[config.mk]
export PLATFORM = asap7
export DESIGN_NAME = wrf_frame_gen
export DESIGN_NICKNAME = d
export VERILOG_FILES = /design/src/rtl/wrf_frame_gen.sv
export SDC_FILE = /design/constraint.sdc
export NUM_CORES = 1
export LEC_CHECK = 0
export BUFFER_PORTS_ARGS = -buffer_cell BUFx2_ASAP7_75t_R
export CORE_MARGIN = 1
export CORE_UTILIZATION = 50
export CORNER = TC
export DETAILED_ROUTE_END_ITERATION = 16
export PLACE_DENSITY = 0.7
export REMOVE_ABC_BUFFERS = 1
export SLEW_MARGIN = 20
export SYNTH_ARGS = -nofsm -noshare
export SYNTH_HDL_FRONTEND = slang
export SYNTH_SLANG_ARGS = --single-unit
[constraint.sdc]
# times in ps, capacitances in fF
create_clock -name clk_i -period 2550 [get_ports clk_i]
set_input_delay 382.5 -clock clk_i [delete_from_list [all_inputs] [get_ports clk_i]]
set_output_delay 382.5 -clock clk_i [all_outputs]
set_load 1 [all_outputs]
[src/rtl/wrf_frame_gen.sv]
// wrf_frame_gen: WR-fabric frame transmitter (fixed header + LFSR payload) with a Wishbone control slave
// Ports: clk_i, rst_n (async, active-high); src_* pipelined 16-bit fabric master;
//        wb_* 32-bit control slave: 0 CTRL, 1 LEN, 2 GAP, 3 SEED, 4 ETYPE, 5 TX_CNT, 6 ERR_CNT
module wrf_frame_gen #(
    parameter logic [47:0] g_dst_mac = 48'hFFFF_FFFF_FFFF,
    parameter logic [47:0] g_src_mac = 48'h0102_0304_0506
) (
    input  logic        clk_i,
    input  logic        rst_n,
    output logic        src_cyc_o,
    output logic        src_stb_o,
    output logic        src_we_o,
    output logic [1:0]  src_adr_o,
    output logic [1:0]  src_sel_o,
    output logic [15:0] src_dat_o,
    input  logic        src_stall_i,
    input  logic        src_ack_i,
    input  logic        src_err_i,
    input  logic        wb_cyc_i,
    input  logic        wb_stb_i,
    input  logic        wb_we_i,
    input  logic [2:0]  wb_adr_i,
    input  logic [31:0] wb_dat_i,
    output logic [31:0] wb_dat_o,
    output logic        wb_ack_o,
    output logic        wb_stall_o
);
    typedef enum logic [2:0] {S_IDLE, S_STATUS, S_HDR, S_PAYLOAD, S_DRAIN, S_GAP} state_t;
    state_t state, state_nx;
    logic en, oneshot, odd, wr, acc, ackd, abort, start, last_hdr, last_pl, gap_done, done;
    logic [10:0] len, len_c;
    logic [15:0] gap, seed, etype, etype_l, lfsr, gcnt, hdr_w;
    logic [9:0] nwords, widx;
    logic [11:0] outst, out_nx;
    logic [31:0] tx_cnt, err_cnt;
    assign wr = wb_cyc_i & wb_stb_i & wb_we_i;
    assign src_cyc_o = state inside {S_STATUS, S_HDR, S_PAYLOAD, S_DRAIN};
    assign src_stb_o = state inside {S_STATUS, S_HDR, S_PAYLOAD};
    assign src_we_o = 1'b1;
    assign src_adr_o = (state == S_STATUS) ? 2'b01 : 2'b00;
    assign acc = src_stb_o & ~src_stall_i;
    // an ack with nothing outstanding is ignored so the counter cannot underflow
    assign ackd = src_cyc_o & src_ack_i & (outst != 12'd0);
    assign out_nx = outst + {11'd0, acc} - {11'd0, ackd};
    assign abort = src_cyc_o & src_err_i;
    assign start = (state == S_IDLE) & (en | oneshot);
    assign len_c = (len < 11'd46) ? 11'd46 : (len > 11'd1500) ? 11'd1500 : len;
    assign last_hdr = (widx == 10'd6);
    assign last_pl = (widx == nwords - 10'd1);
    assign gap_done = ({1'b0, gcnt} + 17'd1) >= {1'b0, gap};
    // decided on the next-cycle outstanding count so cyc falls right after the final ack
    assign done = (state == S_DRAIN) & (out_nx == 12'd0) & ~abort;
    assign wb_stall_o = 1'b0;
    assign hdr_w = (widx[2:0] == 3'd0) ? g_dst_mac[47:32] :
                   (widx[2:0] == 3'd1) ? g_dst_mac[31:16] :
                   (widx[2:0] == 3'd2) ? g_dst_mac[15:0]  :
                   (widx[2:0] == 3'd3) ? g_src_mac[47:32] :
                   (widx[2:0] == 3'd4) ? g_src_mac[31:16] :
                   (widx[2:0] == 3'd5) ? g_src_mac[15:0]  : etype_l;
    assign src_dat_o = (state == S_HDR) ? hdr_w : (state == S_PAYLOAD) ? lfsr : 16'h0000;
    assign src_sel_o = ~src_stb_o ? 2'b00 : ((state == S_PAYLOAD) & last_pl & odd) ? 2'b10 : 2'b11;
    always_comb begin
        state_nx = state;
        if (abort)
            state_nx = S_GAP;
        else
            case (state)
                S_IDLE:    state_nx = start ? S_STATUS : S_IDLE;
                S_STATUS:  state_nx = acc ? S_HDR : S_STATUS;
                S_HDR:     state_nx = (acc & last_hdr) ? S_PAYLOAD : S_HDR;
                S_PAYLOAD: state_nx = (acc & last_pl) ? S_DRAIN : S_PAYLOAD;
                S_DRAIN:   state_nx = done ? S_GAP : S_DRAIN;
                S_GAP:     state_nx = gap_done ? S_IDLE : S_GAP;
                default:   state_nx = S_IDLE;
            endcase
    end
    always_ff @(posedge clk_i or posedge rst_n)
        if (rst_n) state <= S_IDLE;
        else state <= state_nx;
    always_ff @(posedge clk_i or posedge rst_n) begin
        if (rst_n) begin
            en <= 1'b0;
            oneshot <= 1'b0;
            len <= 11'd64;
            gap <= 16'd16;
            seed <= 16'hACE1;
            etype <= 16'h0800;
            etype_l <= 16'h0800;
            lfsr <= 16'hACE1;
            nwords <= 10'd0;
            odd <= 1'b0;
            widx <= 10'd0;
            outst <= 12'd0;
            gcnt <= 16'd0;
            tx_cnt <= 32'd0;
            err_cnt <= 32'd0;
            wb_ack_o <= 1'b0;
            wb_dat_o <= 32'd0;
        end else begin
            wb_ack_o <= wb_cyc_i & wb_stb_i;
            if (wb_cyc_i & wb_stb_i)
                wb_dat_o <= (wb_adr_i == 3'd0) ? {30'd0, oneshot, en} :
                            (wb_adr_i == 3'd1) ? {21'd0, len} :
                            (wb_adr_i == 3'd2) ? {16'd0, gap} :
                            (wb_adr_i == 3'd3) ? {16'd0, seed} :
                            (wb_adr_i == 3'd4) ? {16'd0, etype} :
                            (wb_adr_i == 3'd5) ? tx_cnt :
                            (wb_adr_i == 3'd6) ? err_cnt : 32'd0;
            if (wr & (wb_adr_i == 3'd0)) begin
                en <= wb_dat_i[0];
                oneshot <= wb_dat_i[1];
            end else if (start)
                oneshot <= 1'b0;
            if (wr & (wb_adr_i == 3'd1)) len <= wb_dat_i[10:0];
            if (wr & (wb_adr_i == 3'd2)) gap <= wb_dat_i[15:0];
            if (wr & (wb_adr_i == 3'd3)) seed <= wb_dat_i[15:0];
            if (wr & (wb_adr_i == 3'd4)) etype <= wb_dat_i[15:0];
            if (wr & (wb_adr_i == 3'd5) & wb_dat_i[31]) tx_cnt <= 32'd0;
            else if (done) tx_cnt <= tx_cnt + 32'd1;
            if (wr & (wb_adr_i == 3'd6) & wb_dat_i[31]) err_cnt <= 32'd0;
            else if (abort) err_cnt <= err_cnt + 32'd1;
            // frame parameters are snapshotted so mid-frame register writes apply to the next frame
            if (start) begin
                nwords <= 10'((len_c + 11'd1) >> 1);
                odd <= len_c[0];
                lfsr <= (seed == 16'd0) ? 16'hACE1 : seed;
                etype_l <= etype;
                widx <= 10'd0;
            end else begin
                if (acc) widx <= ((state == S_STATUS) | ((state == S_HDR) & last_hdr)) ? 10'd0 : widx + 10'd1;
                if (acc & (state == S_PAYLOAD)) lfsr <= {lfsr[0] ^ lfsr[2] ^ lfsr[3] ^ lfsr[5], lfsr[15:1]};
            end
            outst <= (src_cyc_o & ~abort) ? out_nx : 12'd0;
            gcnt <= (state == S_GAP) ? gcnt + 16'd1 : 16'd0;
        end
    end
endmodule
# ---- Yosys cells after proc, flatten, opt, wreduce, memory -nomap -nowiden
# Cells that the tools add are included.
dict set report classes {
  n_addsub 9
  n_lt_le_gt_ge 3
  n_eq_ne 18
  muxes 42
  bitwise 32
  n_reduce_logical 13
}
# cell n
set op_table {}
lappend op_table {{2-to-1 mux 32 bit} 11}
lappend op_table {{2-to-1 mux 16 bit} 12}
lappend op_table {{adder 32 x 1 -> 32 bit (second input constant)} 2}
lappend op_table {{2-to-1 mux 10 bit} 3}
lappend op_table {{AND 1 bit} 25}
lappend op_table {{2-to-1 mux 11 bit} 2}
lappend op_table {{== test 3 bit (second input constant)} 7}
lappend op_table {{== test 3 x 2 -> 1 bit (second input constant)} 6}
lappend op_table {{one-hot mux 3 bit (6 select lines)} 1}
lappend op_table {{adder 16 x 1 -> 17 bit (second input constant)} 1}
lappend op_table {{>= comparator 17 x 16 -> 1 bit} 1}
lappend op_table {{adder 16 x 1 -> 16 bit (second input constant)} 1}
lappend op_table {{logical NOT 16 bit} 1}
lappend op_table {{adder 12 x 1 -> 12 bit} 1}
lappend op_table {{logical NOT 12 bit} 1}
lappend op_table {{2-to-1 mux 12 bit} 1}
lappend op_table {{nonzero test 12 bit} 1}
lappend op_table {{subtractor 12 x 1 -> 12 bit} 1}
lappend op_table {{adder 11 x 1 -> 11 bit (second input constant)} 1}
lappend op_table {{greater-than comparator 11 bit (second input constant)} 1}
lappend op_table {{< comparator 11 x 6 -> 1 bit (second input constant)} 1}
lappend op_table {{adder 10 x 1 -> 10 bit (second input constant)} 1}
lappend op_table {{== test 10 bit} 1}
lappend op_table {{== test 10 x 3 -> 1 bit (second input constant)} 1}
lappend op_table {{12 further kinds} 33}
dict set report totals {
  register_bits 242
  in_bits 43
  output_inout_bits 57
  elab_cells 135
}

# ---- Depth between registers and ports, before layout
dict set report depth {
  word_depth 11
  depth_mapped 20
  depth_no_buf 16
}

# ---- Worst setup path before layout
# OpenSTA, ideal clock, no wires.
dict set report synth_timing {
  kind {in2reg}
  from {in src_ack_i}
  to {reg tx_cnt[23]}
  setup_time_ps 19.6
  arrival_time_ps 891.8
  required_time_ps 2530.4
  slack_ps 1638.6
  cell_stages 18
  n_path_buf 4
  path_cell_list {INVx1 > OR4x1 > BUFx6f > AOI21x1 > FAx1 > BUFx2 > AND2x2 > OA21x2 > OR5x1 > AO21x1 > XNOR2x2 > OR4x1 > OR4x1 > OR5x1 > BUFx3 > BUFx6f > OAI21x1 > OA211x2}
}
dict set report synth_via {
  elab_chain_len 7
}
# item line
set synth_rtl {}
lappend synth_rtl {{start, declared} 17} ;# input logic src_ack_i,
lappend synth_rtl {{AND 1 bit (2 in a row)} 43} ;# assign ackd = src_cyc_o & src_ack_i & (outst != 12'd0);
lappend synth_rtl {{subtractor 12 x 1 -> 12 bit} 44} ;# assign out_nx = outst + {11'd0, acc} - {11'd0, ackd};
lappend synth_rtl {{logical NOT 12 bit} 52} ;# assign done = (state == S_DRAIN) & (out_nx == 12'd0) & ~abort;
lappend synth_rtl {{AND 1 bit (2 in a row)} 52}
lappend synth_rtl {{nonzero test 2 bit (no source line)} -}
lappend synth_rtl {{end signal, assigned} 119} ;# else if (done) tx_cnt <= tx_cnt + 32'd1;
lappend synth_rtl {{end, declared} 35} ;# logic [31:0] tx_cnt, err_cnt;
# Every way passes these cells.
# A chain may end at the register's enable or synchronous reset.

# ---- Worst setup path in the final report
dict set report layout_timing {
  from {in src_ack_i}
  to {reg tx_cnt[22]}
}
# Same word-level chain as after synthesis.

==> run metrics <==
status finished clean; Post-Syn Instances around 1500; die width ~23 um; WP data arrival 1030 ps; IO Count 100; row count 76; residual DRC count 0; Setup TNS 0 ps; Synth Flop Type DFFASRHQNx1; Max Fanout on Critical Path 14; Final Cycle Share 37.2%; die height 22.7 um; hold depth 1; f_max between 1 and 1.5 GHz; Reg2Reg Launch Point outst[1]; Worst R2R End tx_cnt[22]; initial DRC count 468; Post-CTS Resized 0; Starting Density 50.6%; Die ar. 516 um^2; Setup crit end tx_cnt[22]; Cell Area, Synth 215 um^2; Post-CTS Hold Buffers 0; post-synthesis cell type count between 40 and 50; Pre-antenna DRT Iters 7; diode count 0; reg2reg path depth 15; Final GP Congestion 0.589; largest net degree at the start of global routing between 90 and 100; Yosys warning count 1; Final min period 948 ps; Worst slew margin roughly 22%; Peak VDD IR 1220 uV; vias in the first global route 13351; post-route ant nets 0; # setup viols final 0; Final HPWL DP 3.32 mm; reg2reg setup slack 1735 ps; ratio of cells with drive above 1 in the final layout about a third; GRT Overall Usage a little over a tenth; Lkg Pwr 174 nW; grt ovf 0; core region area about 420 um^2; setup ws final 1602 ps; htree depth 1; port bufs just over 80; Num CTS Buffers 31; sequential area share after synthesis between 40% and 50%; CP Class in2reg; asr flop ratio synth 100%; type of the worst min-delay path reg2reg; Skew-Pair Late Insertion Delay ~110 ps; max-slew violations 0; worst-margin pin slew ~250 ps; Clock Tree Root BUFx4; via/cell ratio 7.79; layout overhead on the synthesized area 10.7%; WL per Instance 2.38 um; Bufs on Longest Clock Path 3; placed instance area 229 um^2; CP Launch Type input pin; pre-CTS WS 1509 ps; fin area 238 um^2; setup bufs post-CTS 0; nets 1809; worst hold margin 57.5 ps; global-route wire length before repair 7.09 mm; average size of a mapped cell roughly 0.14 um^2; crit path from src_ack_i; RSZ-0062 raised after global routing no; Max Cap Viol 0; #FFs+latches synth approximately 240; Vias ~15000; Clock transition at path regs roughly 15 ps; Critical Path Sink Type flip-flop; clock sink total 242; CTS tree done; total power 0.505 mW; WL final 4.62 mm; PwrDens 2130 nW/um^2; final hold viol count 0; critical path required time ~2600 ps; Final Skew 8.36 ps
==> kinds of logic after synthesis <==
kind of cell             share of synthesized area (%)
AND/OR/NAND/NOR                                   22.2
AO/OA/AOI/OAI                                     22.3
flip-flops                                        42.7
buffers and inverters                             6.11
XOR/XNOR                                          6.47
other                                           0.0408
adder cells (fa/ha/maj)                         0.0951
==> layer usage <==
metal  share of wire, %  GRT usage, %  vias to the layer above  wire (um)
M1                    -             -                     5445          -
M2                   38          26.6                     8606       1750
M3                   48          21.4                      909       2230
M4                   11          2.18                      108        491
M5                  2.9          2.05                        2        136
M6                    0             0                        2          0
M7                0.065             0                        -          3
==> critical path, stage by stage <==
cell and delay, ps:
BUFx2 20, INVx1 15, OR4x1 64, AOI21x1 43, FAx1 65, AND2x2 45
OA21x2 29, OR5x1 48, AO21x1 28, XNOR2x2 31, OR4x1 34, OR4x1 41
OR5x1 97, XOR2x2 56, AND2x2 20
==> final cells by class <==
type / instances / area, um^2
fill: 2233 / 187
inverter: 134 / 5.92
sequential: 242 / 91.7
multi-input combinational: 1021 / 110
clock buffer: 49 / 8.12
tap: 152 / 4.43
timing repair buffer: 90 / 6.81
tie: 245 / 10.7
clock inverter: 3 / 0.248
==> where the power goes <==
part	switching, mW	internal [mW]
clock network	0.0412	0.0612
logic	0.104	0.118
registers	0.0425	0.138
total	0.188	0.317
==> flip-flops by register name (all words and copies together) (netlist names), 11 cells and up <==
register and cells:
wb_dat_o 32, err_cnt 32, etype_l 16, tx_cnt 32, outst 12, gap 16, len 11, lfsr 16
seed 16, etype 16, gcnt 16
==> through the flow <==
step / util (%) / instances
6_report: 56.0 / 1936
3_3_place_gp: 54.0 / 1884
5_1_grt: 56.0 / 1936
4_1_cts: 56.0 / 1936
3_5_place_dp: 54.0 / 1884
2_1_floorplan: - / 1642
==> how the worst min path moves through the flow <==
stage | start | slack (ps) | end
after global placement | etype_l[9] | 58 | etype_l[9]
after detailed placement | wb_dat_o[29] | 58 | wb_dat_o[29]
after CTS | wb_dat_o[29] | 58 | wb_dat_o[29]
after global routing | wb_dat_o[29] | 59 | wb_dat_o[29]
after floorplan | odd | 54 | odd
final | wb_dat_o[29] | 58 | wb_dat_o[29]
==> synth_stat cells, types with 15 or more instances <==
cell type / number / area (um^2)
DFFASRHQNx1: 242 / 91.7
INVx1: 133 / 5.82
NAND2x1: 113 / 9.89
AND2x2: 102 / 8.92
OA21x2: 101 / 10.3
BUFx2: 83 / 6.05
AO21x1: 79 / 6.91
AND3x1: 73 / 6.39
OR3x1: 66 / 5.77
AOI21x1: 59 / 6.88
OA211x2: 53 / 6.18
OAI21x1: 52 / 6.07
OR2x2: 48 / 4.20
XNOR2x2: 42 / 6.74
XOR2x2: 38 / 6.09
NOR2x1: 31 / 2.71
OR4x1: 25 / 2.55
AND4x1: 20 / 2.04
OAI22x1: 16 / 2.33
OR5x1: 15 / 1.75
==> cells in the final DEF, fill, tap and decap left out, types with 12 or more instances in the layout <==
cell | synthesis | layout
TIEHIx1 | 1 | 243
DFFASRHQNx1 | 242 | 242
INVx1 | 133 | 132
NAND2x1 | 113 | 113
AND2x2 | 102 | 102
OA21x2 | 101 | 101
BUFx2 | 83 | 85
AO21x1 | 79 | 78
AND3x1 | 73 | 73
OR3x1 | 66 | 66
AOI21x1 | 59 | 59
OA211x2 | 53 | 53
OAI21x1 | 52 | 52
OR2x2 | 48 | 48
XNOR2x2 | 42 | 42
XOR2x2 | 38 | 38
BUFx8 | 0 | 36
NOR2x1 | 31 | 31
OR4x1 | 25 | 25
AND4x1 | 20 | 20
OAI22x1 | 16 | 16
OR5x1 | 15 | 15
OA222x2 | 12 | 12
Note: power is estimated with default switching activity, not from simulation.
